[src/rtl/tetris_row_fetcher.sv]
// rtl/tetris_row_fetcher.sv - board row prefetch during hblank and per-pixel cell coordinate/colour sequencer
module tetris_row_fetcher #(
  parameter int BOARD_W = 10,
  parameter int BOARD_H = 20,
  parameter int CELL_W  = 26,
  parameter int CELL_H  = 32,
  parameter int X0      = 192,
  parameter int Y0      = 0
) (
  input  logic        clk,
  input  logic        rst,
  input  logic        line_start,
  input  logic [9:0]  fetch_y,
  input  logic        px_valid,
  input  logic [9:0]  px_x,
  input  logic [9:0]  px_y,
  output logic        ram_req,
  output logic [7:0]  ram_addr,
  input  logic        ram_gnt,
  input  logic [2:0]  ram_rdata,
  output logic        sh_valid,
  output logic        in_board,
  output logic [5:0]  block_x,
  output logic [5:0]  block_y,
  output logic [11:0] in_color,
  output logic        busy,
  output logic        underrun
);

  localparam int CY_W  = $clog2(CELL_H);
  localparam int ROW_W = $clog2(BOARD_H + 1);
  localparam int COL_W = $clog2(BOARD_W + 1);
  localparam int BX_W  = $clog2(CELL_W);
  localparam logic [10:0] BOARD_PIX = 11'(BOARD_H * CELL_H);

  typedef enum logic [1:0] {IDLE, REQ, DRAIN} state_t;

  state_t state, state_n;

  logic [ROW_W-1:0] last_row;
  logic [ROW_W-1:0] fetch_row;
  logic             row_valid;
  logic [COL_W-1:0] col_req;
  logic             acc_d;
  logic [COL_W-1:0] acc_col;
  logic [2:0]       back  [BOARD_W];
  logic [2:0]       front [BOARD_W];

  logic [BX_W-1:0]  walk_bx;
  logic [COL_W-1:0] walk_col;
  logic             walk_on;

  // Row decode for the line about to be displayed
  logic [10:0]      dy;
  logic             line_in_board;
  logic [ROW_W-1:0] row_calc;
  logic             go_fetch;

  assign dy            = {1'b0, fetch_y} - 11'(Y0);
  assign line_in_board = !dy[10] && (dy < BOARD_PIX);
  assign row_calc      = ROW_W'(dy >> CY_W);
  assign go_fetch      = line_in_board && (row_calc != last_row);

  logic start_fetch, invalidate, accept, commit;

  // A line_start in any state re-runs the idle decision; mid-fetch this is an abort.
  always_comb begin
    state_n     = state;
    start_fetch = 1'b0;
    invalidate  = 1'b0;
    accept      = 1'b0;
    commit      = 1'b0;
    if (line_start) begin
      state_n     = go_fetch ? REQ : IDLE;
      start_fetch = go_fetch;
      invalidate  = !line_in_board;
    end else begin
      case (state)
        REQ: begin
          if (ram_gnt) begin
            accept = 1'b1;
            if (col_req == COL_W'(BOARD_W - 1)) state_n = DRAIN;
          end
        end
        DRAIN: begin
          commit  = 1'b1;
          state_n = IDLE;
        end
        default: state_n = IDLE;
      endcase
    end
  end

  logic [7:0] addr_calc;
  assign addr_calc = 8'(fetch_row) * 8'(BOARD_W) + 8'(col_req);
  assign ram_req   = (state == REQ);
  assign ram_addr  = ram_req ? addr_calc : 8'd0;
  assign busy      = (state != IDLE);

  // Horizontal walk: derive this pixel's cell position from the previous strobe
  logic [BX_W-1:0]  cur_bx;
  logic [COL_W-1:0] cur_col;
  logic             cur_in;

  always_comb begin
    cur_bx  = '0;
    cur_col = '0;
    cur_in  = 1'b0;
    if (px_x == 10'(X0)) begin
      cur_in = 1'b1;
    end else if ((px_x > 10'(X0)) && walk_on) begin
      if (walk_bx == BX_W'(CELL_W - 1)) begin
        cur_col = walk_col + COL_W'(1);
        cur_in  = (cur_col < COL_W'(BOARD_W));
      end else begin
        cur_bx  = walk_bx + BX_W'(1);
        cur_col = walk_col;
        cur_in  = 1'b1;
      end
    end
  end

  function automatic logic [11:0] palette(input logic [2:0] code);
    case (code)
      3'd1:    palette = 12'h0FF;
      3'd2:    palette = 12'h00F;
      3'd3:    palette = 12'hF80;
      3'd4:    palette = 12'hFF0;
      3'd5:    palette = 12'h0F0;
      3'd6:    palette = 12'hF0F;
      3'd7:    palette = 12'hF00;
      default: palette = 12'h000;
    endcase
  endfunction

  logic            pix_in;
  logic [2:0]      code_sel;
  logic [CY_W-1:0] py_low;
  logic            unused_py;

  assign pix_in    = px_valid && row_valid && cur_in;
  assign code_sel  = cur_in ? front[cur_col] : 3'd0;
  assign py_low    = px_y[CY_W-1:0] - CY_W'(Y0);
  assign unused_py = ^px_y[9:CY_W];

  always_ff @(posedge clk) begin
    if (rst) begin
      state     <= IDLE;
      last_row  <= '1;
      fetch_row <= '0;
      row_valid <= 1'b0;
      col_req   <= '0;
      acc_d     <= 1'b0;
      acc_col   <= '0;
      for (int i = 0; i < BOARD_W; i++) begin
        back[i]  <= 3'd0;
        front[i] <= 3'd0;
      end
      walk_bx   <= '0;
      walk_col  <= '0;
      walk_on   <= 1'b0;
      underrun  <= 1'b0;
      sh_valid  <= 1'b0;
      in_board  <= 1'b0;
      block_x   <= 6'd0;
      block_y   <= 6'd0;
      in_color  <= 12'd0;
    end else begin
      state <= state_n;

      if (start_fetch) begin
        col_req   <= '0;
        fetch_row <= row_calc;
      end else if (accept) begin
        col_req <= col_req + COL_W'(1);
      end

      acc_d   <= accept;
      acc_col <= col_req;
      // Read data landing on an abort cycle belongs to the discarded fetch
      if (acc_d && !line_start) back[acc_col] <= ram_rdata;

      // The last column's data arrives in the commit cycle, so bypass it into front
      if (commit) begin
        for (int i = 0; i < BOARD_W; i++)
          front[i] <= (acc_d && (acc_col == COL_W'(i))) ? ram_rdata : back[i];
        row_valid <= 1'b1;
        last_row  <= fetch_row;
      end else if (invalidate) begin
        row_valid <= 1'b0;
        last_row  <= '1;
      end

      if (px_valid && (state != IDLE)) underrun <= 1'b1;

      if (px_valid) begin
        walk_bx  <= cur_bx;
        walk_col <= cur_col;
        walk_on  <= cur_in;
      end

      sh_valid <= px_valid;
      in_board <= pix_in;
      block_x  <= pix_in ? 6'(cur_bx) : 6'd0;
      block_y  <= pix_in ? 6'(py_low) : 6'd0;
      in_color <= pix_in ? palette(code_sel) : 12'd0;
    end
  end

endmodule
[config.mk]
export PLATFORM = asap7
export DESIGN_NAME = tetris_row_fetcher
export DESIGN_NICKNAME = d
export VERILOG_FILES = /design/src/rtl/tetris_row_fetcher.sv
export SDC_FILE = /design/constraint.sdc
export NUM_CORES = 1
export LEC_CHECK = 0
export ABC_AREA = 1
export BUFFER_PORTS_ARGS = -buffer_cell BUFx3_ASAP7_75t_R
export CAP_MARGIN = 40
export CORE_UTILIZATION = 55
export CORNER = BC
export CTS_CLUSTER_SIZE = 40
export DETAILED_ROUTE_END_ITERATION = 8
export PLACE_DENSITY = 0.79
export SETUP_SLACK_MARGIN = 15.0
export SYNTH_ARGS = -nofsm -noshare
export SYNTH_HDL_FRONTEND = slang
export SYNTH_SLANG_ARGS = --single-unit
[constraint.sdc]
# times in ps, capacitances in fF
create_clock -name clk -period 482 [get_ports clk]
set_input_delay 48.2 -clock clk [delete_from_list [all_inputs] [get_ports clk]]
set_output_delay 48.2 -clock clk [all_outputs]
set_load 2 [all_outputs]
# == After elaboration in Yosys (flattened, before gate mapping) ==
# Memories as Yosys holds them, arrays and structs flattened.
# Index checks and enable logic that the tools add are counted.
# op_classes
add_sub_neg,4
multipliers,1
div_mod_pow,0
magnitude_cmp,3
eq_ne,24
n_shift,0
muxes,59
bitwise,11
reduce_logical,25
# ops
op,n
one-hot mux 12 bit (7 select lines),1
two-way mux 3 bit,22
two-way mux 5 bit,5
two-way mux 1 bit,22
"equality test 4 x 3 -> 1 bit, second input constant",4
logical AND 1 bit,16
two-way mux 4 bit,4
"equality test 3 bit, second input constant",4
"equality test 4 bit, second input constant",3
"equality test 10 x 8 -> 1 bit, second input constant",1
"greater-than comparator 10 x 8 -> 1 bit, second input constant",1
"less-than comparator 10 bit, second input constant",1
bitwise OR 1 bit,10
"adder 4 x 1 -> 4 bit, second input constant",2
adder 8 x 4 -> 8 bit,1
"equality test 4 x 2 -> 1 bit, second input constant",2
two-way mux 2 bit,4
two-way mux 8 bit,1
"multiplier 5 x 3 -> 7 bit, second input constant",1
"equality test 3 x 2 -> 1 bit, second input constant",2
"!= test 3 x 2 -> 1 bit, second input constant",2
"adder 5 x 1 -> 5 bit, second input constant",1
"equality test 5 bit, second input constant",1
!= test 5 bit,1
12 further kinds,15
# totals
ff_bits,59
latchBits,0
ramBits,60
rom_bits,0
input_bits,38
mem_count,2
# memory_table
memory,depth,word_bits,read_ports,rd_ports_with_merged_regs,wr,line,rtl
back,10,3,10,0,10,46,logic [2:0] back [BOARD_W];
front,10,3,1,0,10,47,logic [2:0] front [BOARD_W];

# == Logic depth before layout (Yosys ltp) ==
# Gate-level depths: netlist of the first run.
# depth
depth_word,8
mapped_depth,16

# == Least setup slack after synthesis of the first run ==
# Ideal clock, no wire load.
# synth_path
path_type,register -> register
start,reg walk_bx[1]
end,reg in_color[3]
setup_time_ps,11.2
arrival_ps,253.7
t_required_ps,470.8
setup_slack_ps,217.0
stages_incl_launch_ff,15
path_buffers,1
period_less_slack_ps,265.0
path_cell_list,DFFHQNx1 NAND2x2 NOR2x2 NAND3x2 NAND2x2 NAND2x2 BUFx6f NOR2x1 AO21x1 NAND2x1 OAI21x1 NAND2x1 NOR2x1 AOI21x1 NOR2x1
# synth_between
elab_chain_len,8
word_cells_on_any_way,20
cone_classes,eq/ne: 8; mux: 8; bitwise: 1; reduce/logical: 2; memory: 1
# synth_lines
element,line,rtl
from (decl),49,logic [BX_W-1:0] walk_bx;
from (signal assigned),197,walk_bx <= cur_bx;
equality test 5 bit *,112,if (walk_bx == BX_W'(CELL_W - 1)) begin
two-way mux 4 bit,112,
two-way mux 4 bit,111,end else if ((px_x > 10'(X0)) && walk_on) begin
two-way mux 4 bit,109,if (px_x == 10'(X0)) begin
memory read (10 x 3 bit),-,
two-way mux 3 bit,142,assign code_sel = cur_in ? front[cur_col] : 3'd0;
"equality test 3 bit, or another cell as far along",124,case (code)
one-hot mux 12 bit (7 select lines),124,
to (signal assigned),206,in_color <= pix_in ? palette(code_sel) : 12'd0;
to (decl),25,"output logic [11:0] in_color,"
# Mark *: on every way between the ends. The rest lies on a longest branch, timed or not.
# A chain may end at the register's enable or synchronous reset.

# == Worst setup path in the final report of the first run ==
# layout_path
start,reg fetch_row[0]
end,out ram_addr[7]
# layout_between
elab_chain_len,3
# layout_lines
element,line,rtl
from (decl),41,logic [ROW_W-1:0] fetch_row;
from (signal assigned),173,fetch_row <= row_calc;
multiplier 5 x 3 -> 7 bit,95,assign addr_calc = 8'(fetch_row) * 8'(BOARD_W) + 8'(col_req);
adder 8 x 4 -> 8 bit,95,
two-way mux 8 bit,97,assign ram_addr = ram_req ? addr_calc : 8'd0;
to (decl),18,"output logic [7:0] ram_addr,"
# No other way between the ends.

==> run_summary.xml, run 1 <==
<?xml version="1.0" encoding="UTF-8"?>
<metrics>
  <group name="floorplanning">
    <metric name="core.rowCount" unit="">46</metric>
    <metric name="floorplan.die.height" unit="µm">14.5</metric>
    <metric name="dieArea" unit="µm²">210</metric>
    <metric name="starting_utilization_of_the_core_area" unit="%">55.5</metric>
    <metric name="placeableCoreArea" unit="µm²">155</metric>
    <metric name="design.portCount" unit="">75</metric>
    <metric name="die_w" unit="µm">14.5</metric>
  </group>
  <group name="logic_synthesis">
    <metric name="synth_top_cells_by_area" unit="">DFFHQNx1_ASAP7_75t_R, NAND2x1_ASAP7_75t_R, NOR2x1_ASAP7_75t_R, INVx1_ASAP7_75t_R, AO32x1_ASAP7_75t_R</metric>
    <metric name="mean_instance_size_in_the_synthesized_netlist" unit="µm²">0.120</metric>
    <metric name="yosys.cell_count.top_type" unit="">INVx1_ASAP7_75t_R</metric>
    <metric name="synth.top_cell.area_share" unit="%">37.0</metric>
    <metric name="synth.yosys.warnings" unit="">7</metric>
    <metric name="top_cells_by_instance_count_after_synthesis" unit="">INVx1_ASAP7_75t_R, DFFHQNx1_ASAP7_75t_R, NAND2x1_ASAP7_75t_R</metric>
    <metric name="netlist-cell-type-count" unit="">35</metric>
    <metric name="dominantRegCellSynth" unit="">DFFHQNx1_ASAP7_75t_R</metric>
    <metric name="mappedNetlistArea" unit="µm²">85.9</metric>
    <metric name="synth.yosys.seq_area_share" unit="%">37.0</metric>
    <metric name="post_synth_inst_count" unit="">715</metric>
    <metric name="synth_top_area_cell" unit="">DFFHQNx1_ASAP7_75t_R</metric>
    <metric name="asyncSetResetFlopFracSynth" unit="%">0</metric>
    <metric name="postSynthRegisterBits" unit="">109</metric>
  </group>
  <group name="critical_path">
    <metric name="timing.critical_path.arrival" unit="ps">297</metric>
    <metric name="crit_buf_inv" unit="">3</metric>
    <metric name="critical_path_peak_fanout" unit="">6</metric>
    <metric name="cp_data_required_time" unit="ps">434</metric>
    <metric name="endpoint_kind" unit="">primary output</metric>
    <metric name="cp_top_family" unit="">simple AND/OR/NAND/NOR gates</metric>
    <metric name="cpMostUsedCell" unit="">NOR2x1_ASAP7_75t_R</metric>
    <metric name="worstPathCellList" unit="">NOR2x1, FAx1, INVx1, FAx1, NOR2x1, INVx1, NOR2x1, AND2x2, OAI21x1, AOI21x1, BUFx3</metric>
    <metric name="setup.worst_path.class" unit="">flop to primary output</metric>
    <metric name="critPathLaunchType" unit="">flop</metric>
    <metric name="critical_path.slowest_cell" unit="">DFFHQNx1_ASAP7_75t_R</metric>
    <metric name="critPathMaxStageDelay" unit="ps">61</metric>
  </group>
  <group name="clock_tree">
    <metric name="clkTransAtPathRegs" unit="ps">23</metric>
    <metric name="cts_inserted_buffers" unit="">9</metric>
    <metric name="cts_setup_buffers" unit="">0</metric>
    <metric name="tritoncts" unit="">built</metric>
    <metric name="clkLatencyLatePin" unit="ps">51</metric>
    <metric name="ctsHtreeMaxLevel" unit="">3</metric>
    <metric name="tritoncts_num_sinks" unit="">109</metric>
    <metric name="cts-resized-gates" unit="">0</metric>
    <metric name="clock_tree.root_cell" unit="">BUFx4_ASAP7_75t_R</metric>
    <metric name="cts_buffer_depth" unit="">2</metric>
    <metric name="holdBufCountCts" unit="">0</metric>
  </group>
  <group name="drt">
    <metric name="antenna_left" unit="">0</metric>
    <metric name="dr_wl_m3" unit="µm">804</metric>
    <metric name="route.detailed.wl_per_inst" unit="µm">1.77</metric>
    <metric name="drt-initial-drc-count" unit="">121</metric>
    <metric name="wl_m4" unit="µm">101</metric>
    <metric name="via_count" unit="">5708</metric>
    <metric name="m2_length" unit="µm">545</metric>
    <metric name="route.detailed.vias_per_inst" unit="">6.74</metric>
    <metric name="firstDrtPassIters" unit="">3</metric>
    <metric name="drcViolationCount" unit="">0</metric>
    <metric name="routed_wl" unit="µm">1500</metric>
  </group>
  <group name="timing">
    <metric name="totalNegativeSetupSlack" unit="ps">0</metric>
    <metric name="worst_slew_pin_slew" unit="ps">126</metric>
    <metric name="finalClockSkew" unit="ps">3.89</metric>
    <metric name="setup_repair_after_global_routing_missed_its_margin" unit="">no</metric>
    <metric name="slew_viol_final" unit="">0</metric>
    <metric name="fmax" unit="MHz">2900</metric>
    <metric name="setup_viol_count_final" unit="">0</metric>
    <metric name="timing.final.hold_violations" unit="">0</metric>
    <metric name="final.period_utilization" unit="%">71.5</metric>
    <metric name="timing.final.crit_period" unit="ps">345</metric>
    <metric name="slew-limit-headroom" unit="%">60.7</metric>
  </group>
  <group name="run_status">
    <metric name="outcome" unit="">complete, no violations</metric>
  </group>
  <group name="power_and_ir_drop">
    <metric name="power_density" unit="nW/µm²">7580</metric>
    <metric name="ir_drop" unit="µV">2400</metric>
    <metric name="power.static_leakage" unit="nW">60.1</metric>
  </group>
  <group name="final_layout">
    <metric name="postLayoutCellArea" unit="µm²">94.1</metric>
    <metric name="area_growth" unit="%">9.53</metric>
    <metric name="design.final.nets" unit="">790</metric>
    <metric name="diodes" unit="">0</metric>
    <metric name="final_layout_size_suffix_gt1_share" unit="%">21.1</metric>
  </group>
  <group name="placed_design">
    <metric name="finalWeightedCongestion" unit="">0.537</metric>
    <metric name="dpl_cell_area" unit="µm²">91.0</metric>
    <metric name="hpwl_after_detailed_placement" unit="µm">1160</metric>
    <metric name="portBuffers" unit="">62</metric>
  </group>
  <group name="grt">
    <metric name="grtUsageTotal" unit="%">8.95</metric>
    <metric name="grt_max_degree" unit="">37</metric>
    <metric name="global_route.overflow_total" unit="">0</metric>
    <metric name="via_count_of_the_first_global_routing_pass" unit="">5535</metric>
    <metric name="global_route_wire_length_before_repair" unit="µm">2470</metric>
  </group>
  <group name="min_path">
    <metric name="min-delay-path-class" unit="">input pin to flop</metric>
  </group>
  <group name="run">
    <metric name="max_cap_viol_count" unit="">0</metric>
  </group>
</metrics>
[layer usage]
metal / part of all wire [%] / global-route usage (%)
M2: 36 / 18.1
M3: 54 / 20.1
M4: 6.8 / 2.24
M5: 2.9 / 2.60
M6: 0 / 0
M7: 0 / 0
[cell usage in the layout, fill, tap and decap left out, drive strengths merged, types with 6 or more instances in the layout]
master,Yosys,final
DFFHQN,109,109
AO22,6,6
INV,132,134
NAND2,92,92
BUF,39,76
AOI21,22,22
AO21,40,40
NAND3,7,7
NOR2,86,86
XOR2,8,8
AO32,43,43
OA21,24,24
AND2,19,19
XNOR2,8,8
OAI21,28,28
AND3,28,28
[report_power, final]
group          internal, mW  total, mW  switching [mW]
sequential            0.342      0.348         0.00575
combinational        0.0306     0.0723          0.0417
clock                 0.172      0.293           0.121
[worst paths after layout]
path	from	end	slack, ps	cells past startpoint
setup / recovery	fetch_row[0]$_SDFFE_PP0P_	ram_addr[7]	137	11
setup reg to reg	walk_bx[1]$_SDFFE_PP0P_	in_color[10]$_SDFF_PP0_	188	12
hold / removal	px_y[4]	block_y[4]$_SDFF_PP0_	6	2
hold reg to reg	last_row[3]$_SDFFE_PP1P_	last_row[3]$_SDFFE_PP1P_	38	1
[cell type report]
cell class,count,area [µm²]
fillers,792,60.8
multi-input cells,434,45.2
flip-flops and latches,109,31.8
inverters,132,5.83
repair buffers,62,5.42
clock buffers,14,2.90
well taps,92,2.68
clock inverters,2,0.204
tie cells,2,0.0875
[worst reg2reg max path, stage by stage, from the launching register on]
cell                  delay (ps)
DFFHQNx1_ASAP7_75t_R          56
NAND2x2_ASAP7_75t_R           19
NOR2x2_ASAP7_75t_R            19
NAND3x2_ASAP7_75t_R           16
NAND2x2_ASAP7_75t_R           21
NAND2x2_ASAP7_75t_R           38
NOR2x1_ASAP7_75t_R            17
AO21x1_ASAP7_75t_R            20
NAND2x1_ASAP7_75t_R           12
OAI21x1_ASAP7_75t_R           18
NAND2x2_ASAP7_75t_R           17
NOR2x1_ASAP7_75t_R            15
AOI211x1_ASAP7_75t_R          14
[registers in the layout, indices dropped and copies added, names as in the netlist]
name and flops:
back 30, walk_on 1, front 30, fetch_row 5, last_row 5, in_color 4
col_req 4, underrun 1, acc_d 1, sh_valid 1, state 2, walk_col 4
walk_bx 5, block_x 5, row_valid 1, block_y 5, acc_col 4, in_board 1
[kinds of logic (layout without fill, tap and decap cells)]
group	count (synthesis)	count (layout)	synth area share (%)
buffers and inverters	171	210	10.3
xor gates and xnor gates	16	16	2.99
AOI/OAI and AO/OA	172	172	22.0
other	1	2	0.0509
and+or+nand+nor	244	244	27.2
adders and majority gates	2	2	0.475
DFF	109	109	37.0
[per-stage QoR]
step	hold slack (ps)	power [mW]	setup WS [ps]	cells	util [%]
global route	1.47	0.728	125	847	60.8
detailed placement	36.8	0.434	149	831	58.8
global placement	36.5	0.433	155	831	58.8
finish	5.53	0.713	137	847	60.8
CTS	3.58	0.716	135	847	60.8
floorplan	35.7	0.421	217	716	-
(Power assumes the default switching activity.)
==> inputs of run 2 (changes only) <==
clock period = 320 ps   (was 482 ps; I/O delays follow)
==> run 2 against run 1 <==
Setup slack lost 110 ps. Clock skew decreased by 0.50 ps. Register-to-register slack got worse by 150 ps. Critical path depth is the same. Cell count rose by 3.1%. Sequential share of layout area decreased by 0.40 points. Non-clock buffer count up 27. Highest routed layer unchanged. First-iteration DRC count is 1.7% higher. Clock-buffer cell count is 2 lower. Hold slack worse by 3.8 ps. Combinational power up 63%. Critical path type unchanged.
==> run_summary.xml, run 2 (synthesized netlist as in run 1, its figures left out) <==
<?xml version="1.0" encoding="UTF-8"?>
<metrics>
  <group name="floorplanning">
    <metric name="design.portCount" unit="">75</metric>
    <metric name="dieArea" unit="µm²">210</metric>
    <metric name="core.rowCount" unit="">46</metric>
    <metric name="die_w" unit="µm">14.5</metric>
    <metric name="starting_utilization_of_the_core_area" unit="%">55.5</metric>
    <metric name="floorplan.die.height" unit="µm">14.5</metric>
    <metric name="placeableCoreArea" unit="µm²">155</metric>
  </group>
  <group name="grt">
    <metric name="grtUsageTotal" unit="%">9.22</metric>
    <metric name="global_route.overflow_total" unit="">0</metric>
    <metric name="grt_max_degree" unit="">37</metric>
    <metric name="global_route_wire_length_before_repair" unit="µm">2550</metric>
    <metric name="via_count_of_the_first_global_routing_pass" unit="">5712</metric>
  </group>
  <group name="timing">
    <metric name="setup_repair_after_global_routing_missed_its_margin" unit="">no</metric>
    <metric name="worst_slew_pin_slew" unit="ps">128</metric>
    <metric name="timing.final.crit_period" unit="ps">292</metric>
    <metric name="slew_viol_final" unit="">0</metric>
    <metric name="final_critical_path_setup_slack" unit="ps">27.9</metric>
    <metric name="finalClockSkew" unit="ps">3.39</metric>
    <metric name="fmax" unit="MHz">3420</metric>
    <metric name="final.period_utilization" unit="%">91.3</metric>
    <metric name="timing.final.hold_violations" unit="">0</metric>
    <metric name="totalNegativeSetupSlack" unit="ps">0</metric>
    <metric name="slew-limit-headroom" unit="%">59.9</metric>
    <metric name="setup_viol_count_final" unit="">0</metric>
  </group>
  <group name="final_layout">
    <metric name="seqCellArea" unit="µm²">31.8</metric>
    <metric name="multi_input_combinational_cell_area" unit="µm²">45.3</metric>
    <metric name="largest_registers_in_the_final_layout" unit="">back: 30 flops, front: 30 flops</metric>
    <metric name="postLayoutCellArea" unit="µm²">95.3</metric>
    <metric name="fillCellCount" unit="">794</metric>
    <metric name="diodes" unit="">0</metric>
    <metric name="design.final.nets" unit="">817</metric>
    <metric name="area_growth" unit="%">10.9</metric>
    <metric name="final_common_cell" unit="">INVx1_ASAP7_75t_R</metric>
    <metric name="final_layout_size_suffix_gt1_share" unit="%">24.2</metric>
    <metric name="layout_common_cells" unit="">INVx1_ASAP7_75t_R, DFFHQNx1_ASAP7_75t_R, NAND2x1_ASAP7_75t_R</metric>
  </group>
  <group name="critical_path">
    <metric name="critical_path.slowest_cell" unit="">DFFHQNx1_ASAP7_75t_R</metric>
    <metric name="setup.worst_path.class" unit="">flop to primary output</metric>
    <metric name="endpoint_kind" unit="">primary output</metric>
    <metric name="timing.reg2reg.setup_slack" unit="ps">36</metric>
    <metric name="timing.critical_path.arrival" unit="ps">260</metric>
    <metric name="critPathLaunchType" unit="">flop</metric>
    <metric name="critical_path_peak_fanout" unit="">3</metric>
    <metric name="critPathMaxStageDelay" unit="ps">42</metric>
    <metric name="cp_data_required_time" unit="ps">288</metric>
    <metric name="worstPathCellList" unit="">BUFx3, XOR2x2, XOR2x2, INVx1, NOR2x1, INVx2, NOR2x1, AND2x4, OAI21x1, AOI21x1, BUFx3</metric>
  </group>
  <group name="placed_design">
    <metric name="pre_cts_slack" unit="ps">27.6</metric>
    <metric name="finalWeightedCongestion" unit="">0.552</metric>
    <metric name="dpl_cell_area" unit="µm²">91.4</metric>
    <metric name="hpwl_after_detailed_placement" unit="µm">1180</metric>
    <metric name="portBuffers" unit="">62</metric>
  </group>
  <group name="power_and_ir_drop">
    <metric name="power.internal" unit="mW">0.713</metric>
    <metric name="power_switching_share" unit="%">25.8</metric>
    <metric name="ir_drop" unit="µV">3510</metric>
    <metric name="pwr-share-clk" unit="%">33.2</metric>
    <metric name="flop_pwr_share" unit="%">54.5</metric>
    <metric name="power_density" unit="nW/µm²">10100</metric>
    <metric name="netSwitchingPower" unit="mW">0.248</metric>
    <metric name="power.static_leakage" unit="nW">61.1</metric>
    <metric name="comb_power_share" unit="%">12.3</metric>
  </group>
  <group name="drt">
    <metric name="drt-initial-drc-count" unit="">123</metric>
    <metric name="drcViolationCount" unit="">0</metric>
    <metric name="route.detailed.wl_per_inst" unit="µm">1.76</metric>
    <metric name="routed_wl" unit="µm">1540</metric>
    <metric name="firstDrtPassIters" unit="">4</metric>
    <metric name="route.detailed.vias_per_inst" unit="">6.66</metric>
    <metric name="via_count" unit="">5810</metric>
    <metric name="antenna_left" unit="">0</metric>
  </group>
  <group name="min_path">
    <metric name="min-delay-path-class" unit="">input pin to flop</metric>
  </group>
  <group name="clock_tree">
    <metric name="clock_tree.root_cell" unit="">BUFx4_ASAP7_75t_R</metric>
    <metric name="ctsHtreeMaxLevel" unit="">3</metric>
    <metric name="cts_buffer_depth" unit="">2</metric>
    <metric name="tritoncts" unit="">built</metric>
    <metric name="clkTransAtPathRegs" unit="ps">24</metric>
    <metric name="cts_inserted_buffers" unit="">9</metric>
    <metric name="clkLatencyLatePin" unit="ps">51</metric>
    <metric name="tritoncts_num_sinks" unit="">109</metric>
  </group>
  <group name="run">
    <metric name="max_cap_viol_count" unit="">0</metric>
  </group>
  <group name="run_status">
    <metric name="outcome" unit="">complete, no violations</metric>
  </group>
</metrics>
-- run 2: final timing paths --
kind,start,to,cells after the start
setup / recovery,fetch_row[1]$_SDFFE_PP0P_,ram_addr[7],11
hold / removal,ram_rdata[2],back[8][2]$_SDFFCE_PN0P_,2
setup reg to reg,walk_bx[1]$_SDFFE_PP0P_,in_color[6]$_SDFF_PP0_,10
hold reg to reg,col_req[0]$_SDFFE_PP0P_,acc_col[0]$_SDFF_PP0_,1
-- run 2: power by group through the flow --
stage | Clock (mW) | Sequential (mW) | Combinational, mW
final | 0.319 | 0.523 | 0.118
after global placement | 0 | 0.544 | 0.109
after floorplan | 0 | 0.542 | 0.0927
after CTS | 0.320 | 0.523 | 0.115
after detailed placement | 0 | 0.545 | 0.111
after global routing | 0.335 | 0.524 | 0.124
-- run 2: area by class of cell --
cell class	count	share of cell area [%]
Sequential cell	109	33.4
Inverter	132	6.15
Tie cell	2	0.0918
Timing Repair Buffer	89	7.92
Clock buffer	12	1.79
Multi-Input combinational cell	434	47.6
Tap cell	92	2.81
Clock inverter	3	0.306
-- run 2: per-stage QoR --
| step | hold slack (ps) | total power [mW] | cells | util (%) |
|---|---|---|---|---|
| final | 1.72 | 0.960 | 873 | 61.5 |
| after CTS | 0.100 | 0.958 | 864 | 61.0 |
| after floorplan | 32.0 | 0.634 | 716 | - |
| after global placement | 36.4 | 0.654 | 835 | 59.0 |
| after global routing | 0.0522 | 0.983 | 873 | 61.5 |
| after detailed placement | 36.8 | 0.656 | 835 | 59.0 |
-- run 2: routing by layer --
metal  share of wire (%)  routed length (µm)  vias to the layer above  track usage [%]
M1                     -                   -                     2418                -
M2                    36                 555                     3096             19.1
M3                    55                 840                      251             20.8
M4                   6.6                 102                       45             2.11
M5                   2.7                  41                        0             2.26
M6                     0                   0                        0                0
M7                     0                   0                        -                0
-- run 2: repair_timing --
action / CTS / global route
setup buffers: 4 / 3
hold buffers: 10 / 6
resized for setup: 1 / 4
pin swaps: 2 / 2
hold endpoints to repair: 13 / 7
endpoints found under the setup margin: 3 / 2
-- run 2: critical path, delay by kind of cell, from the launching register on --
| kind | cells | cell delay (ps) |
|---|---|---|
| AO/OA/AOI/OAI | 2 | 19 |
| flip-flops | 1 | 42 |
| buffers and inverters | 4 | 51 |
| AND/OR/NAND/NOR | 3 | 46 |
| XOR/XNOR | 2 | 51 |
==> inputs of run 3 (changes only) <==
==> constraint.sdc (replaced) <==
# times in ps, capacitances in fF
create_clock -name clk -period 320 [get_ports clk]
set_input_delay 32 -clock clk [delete_from_list [all_inputs] [get_ports clk]]
set_output_delay 32 -clock clk [all_outputs]
set_load 0.5 [all_outputs]
==> run 3 against run 2 <==
Clock-buffer cell count decreased by 1. Clock skew is 1.4 ps higher. Sequential share of layout area about the same. Register-to-register slack worse by 4 ps. Combinational power barely moved. Sequential power barely moved. Utilization rose by 0.11 points. Maximum frequency increased by 0.39%. Hold slack lost 0.53 ps. Total power is 3.3% lower. Cell count rose by 0.34%. Critical path type unchanged. Largest power group unchanged.
==> run_summary.xml, run 3 (synthesized netlist as in run 1, its figures left out) <==
<?xml version="1.0" encoding="UTF-8"?>
<metrics>
  <group name="critical_path">
    <metric name="cp_data_required_time" unit="ps">288</metric>
    <metric name="endpoint_kind" unit="">primary output</metric>
    <metric name="worst_r2r_endpoint" unit="">in_color[10]$_SDFF_PP0_</metric>
    <metric name="timing.reg2reg.setup_slack" unit="ps">32</metric>
    <metric name="reg2reg_depth" unit="">13</metric>
    <metric name="critPathLaunchType" unit="">flop</metric>
    <metric name="timing.critical_path.arrival" unit="ps">259</metric>
    <metric name="worstReg2RegStart" unit="">walk_bx[1]$_SDFFE_PP0P_</metric>
    <metric name="setup.worst_path.class" unit="">flop to primary output</metric>
    <metric name="critical_path_peak_fanout" unit="">4</metric>
  </group>
  <group name="grt">
    <metric name="global_route_wire_length_before_repair" unit="µm">2530</metric>
    <metric name="via_count_of_the_first_global_routing_pass" unit="">5709</metric>
    <metric name="grt_max_degree" unit="">37</metric>
    <metric name="global_route.overflow_total" unit="">0</metric>
    <metric name="grtUsageTotal" unit="%">9.16</metric>
  </group>
  <group name="final_layout">
    <metric name="area_growth" unit="%">11.1</metric>
    <metric name="final_common_cell" unit="">INVx1_ASAP7_75t_R</metric>
    <metric name="final_layout_size_suffix_gt1_share" unit="%">24.7</metric>
    <metric name="diodes" unit="">0</metric>
    <metric name="layout_common_cells" unit="">INVx1_ASAP7_75t_R, DFFHQNx1_ASAP7_75t_R, NAND2x1_ASAP7_75t_R</metric>
    <metric name="largest_registers_in_the_final_layout" unit="">back: 30 flops, front: 30 flops</metric>
    <metric name="design.final.nets" unit="">819</metric>
  </group>
  <group name="min_path">
    <metric name="timing.hold.worst.start" unit="">ram_rdata[1]</metric>
    <metric name="min-delay-path-class" unit="">input pin to flop</metric>
    <metric name="hold_path_endpoint" unit="">back[8][1]$_SDFFCE_PN0P_</metric>
    <metric name="hold-path-cell-count" unit="">2</metric>
  </group>
  <group name="clock_tree">
    <metric name="tritoncts_num_sinks" unit="">109</metric>
    <metric name="clock_tree.root_cell" unit="">BUFx4_ASAP7_75t_R</metric>
    <metric name="tritoncts" unit="">built</metric>
    <metric name="cts_inserted_buffers" unit="">9</metric>
    <metric name="ctsHtreeMaxLevel" unit="">3</metric>
    <metric name="clkTransAtPathRegs" unit="ps">24</metric>
    <metric name="clkLatencyLatePin" unit="ps">52</metric>
    <metric name="cts_buffer_depth" unit="">2</metric>
  </group>
  <group name="floorplanning">
    <metric name="starting_utilization_of_the_core_area" unit="%">55.5</metric>
    <metric name="dieArea" unit="µm²">210</metric>
    <metric name="design.portCount" unit="">75</metric>
    <metric name="core.rowCount" unit="">46</metric>
    <metric name="placeableCoreArea" unit="µm²">155</metric>
    <metric name="die_w" unit="µm">14.5</metric>
    <metric name="floorplan.die.height" unit="µm">14.5</metric>
  </group>
  <group name="placed_design">
    <metric name="hpwl_after_detailed_placement" unit="µm">1160</metric>
    <metric name="finalWeightedCongestion" unit="">0.555</metric>
    <metric name="pre_cts_slack" unit="ps">28.1</metric>
    <metric name="portBuffers" unit="">62</metric>
  </group>
  <group name="power_and_ir_drop">
    <metric name="power_density" unit="nW/µm²">9730</metric>
    <metric name="totalPowerFinal" unit="mW">0.929</metric>
    <metric name="ir_drop" unit="µV">3140</metric>
    <metric name="power.static_leakage" unit="nW">60.9</metric>
  </group>
  <group name="run_status">
    <metric name="outcome" unit="">complete, no violations</metric>
  </group>
  <group name="timing">
    <metric name="slew_viol_final" unit="">0</metric>
    <metric name="totalNegativeSetupSlack" unit="ps">0</metric>
    <metric name="finalClockSkew" unit="ps">4.80</metric>
    <metric name="final_critical_path_setup_slack" unit="ps">29.1</metric>
    <metric name="timing.final.hold_violations" unit="">0</metric>
    <metric name="final.period_utilization" unit="%">90.9</metric>
    <metric name="worst_slew_pin_slew" unit="ps">127</metric>
    <metric name="setup_viol_count_final" unit="">0</metric>
    <metric name="setup_repair_after_global_routing_missed_its_margin" unit="">no</metric>
    <metric name="slew-limit-headroom" unit="%">60.4</metric>
    <metric name="fmax" unit="MHz">3440</metric>
    <metric name="timing.final.crit_period" unit="ps">291</metric>
  </group>
  <group name="drt">
    <metric name="via_count" unit="">5921</metric>
    <metric name="drcViolationCount" unit="">0</metric>
    <metric name="drt-initial-drc-count" unit="">108</metric>
    <metric name="antenna_left" unit="">0</metric>
    <metric name="route.detailed.wl_per_inst" unit="µm">1.75</metric>
    <metric name="routed_wl" unit="µm">1530</metric>
    <metric name="firstDrtPassIters" unit="">4</metric>
    <metric name="route.detailed.vias_per_inst" unit="">6.76</metric>
  </group>
  <group name="run">
    <metric name="max_cap_viol_count" unit="">0</metric>
  </group>
</metrics>
run 3: area by class of cell:
type	instances	area, µm²
clock buffers	11	1.22
clock inverters	5	0.714
fillers	759	59.4
inverters	132	5.86
multi-input cells	434	45.4
flip-flops and latches	109	31.8
well taps	92	2.68
tie cells	2	0.0875
repair buffers	91	7.71
run 3: worst max path at each step:
stage                               from                      to  slack [ps]  cells after the start
3_5_place_dp                     px_x[8]  in_color[3]$_SDFF_PP0_          28                     15
2_1_floorplan    walk_bx[1]$_SDFFE_PP0P_  in_color[3]$_SDFF_PP0_          55                     14
5_1_grt        fetch_row[0]$_SDFFE_PP0P_             ram_addr[7]          18                     11
6_report       fetch_row[0]$_SDFFE_PP0P_             ram_addr[7]          29                     11
4_1_cts        fetch_row[0]$_SDFFE_PP0P_             ram_addr[7]          16                     11
3_3_place_gp                     px_x[8]  in_color[3]$_SDFF_PP0_          32                     15
run 3: power breakdown:
group / internal, mW / total (mW) / switching [mW] / leakage [nW]
logic: 0.0523 / 0.117 / 0.0649 / 41.7
registers: 0.516 / 0.524 / 0.00788 / 17.8
clock network: 0.106 / 0.288 / 0.182 / 1.36
total: 0.674 / 0.929 / 0.255 / 60.9
run 3: metrics by stage:
step / instances / instance area (µm²) / utilization (%) / hold WS, ps
after global placement: 834 / 91.3 / 58.9 / 36.5
after detailed placement: 834 / 91.3 / 58.9 / 37.1
after CTS: 868 / 94.7 / 61.1 / 0.140
after floorplan: 716 / 86.0 / - / 32.0
final: 876 / 95.5 / 61.6 / 1.18
after global routing: 876 / 95.5 / 61.6 / 0.779
run 3: timing repair:
item	4_1_cts	5_1_grt
setup endpoints to repair	3	1
setup buffers	6	1
hold buffers	12	7
hold endpoints to repair	15	12
pin swaps	0	4
resized for setup	2	6
run 3: worst max-delay path, cell delays in order, from the launching register on:
cell                  delay [ps]
DFFHQNx2_ASAP7_75t_R          52
BUFx4f_ASAP7_75t_R            20
NOR2x1_ASAP7_75t_R            13
XOR2x2_ASAP7_75t_R            29
INVx1_ASAP7_75t_R              9
NOR2x1_ASAP7_75t_R            11
INVx2_ASAP7_75t_R             11
NOR2x2_ASAP7_75t_R            11
AND2x4_ASAP7_75t_R            17
OAI21x1_ASAP7_75t_R            8
AOI21x1_ASAP7_75t_R           12
BUFx3_ASAP7_75t_R             13
run 3: layer usage:
layer	share of wire, %	routed length [µm]	track usage, %	up-vias
M6	0	0	0	0
M1	-	-	-	2423
M2	36	546	18.6	3190
M3	55	839	20.8	260
M5	2.4	36	2.12	0
M7	0	0	0	-
M4	6.9	106	2.43	48
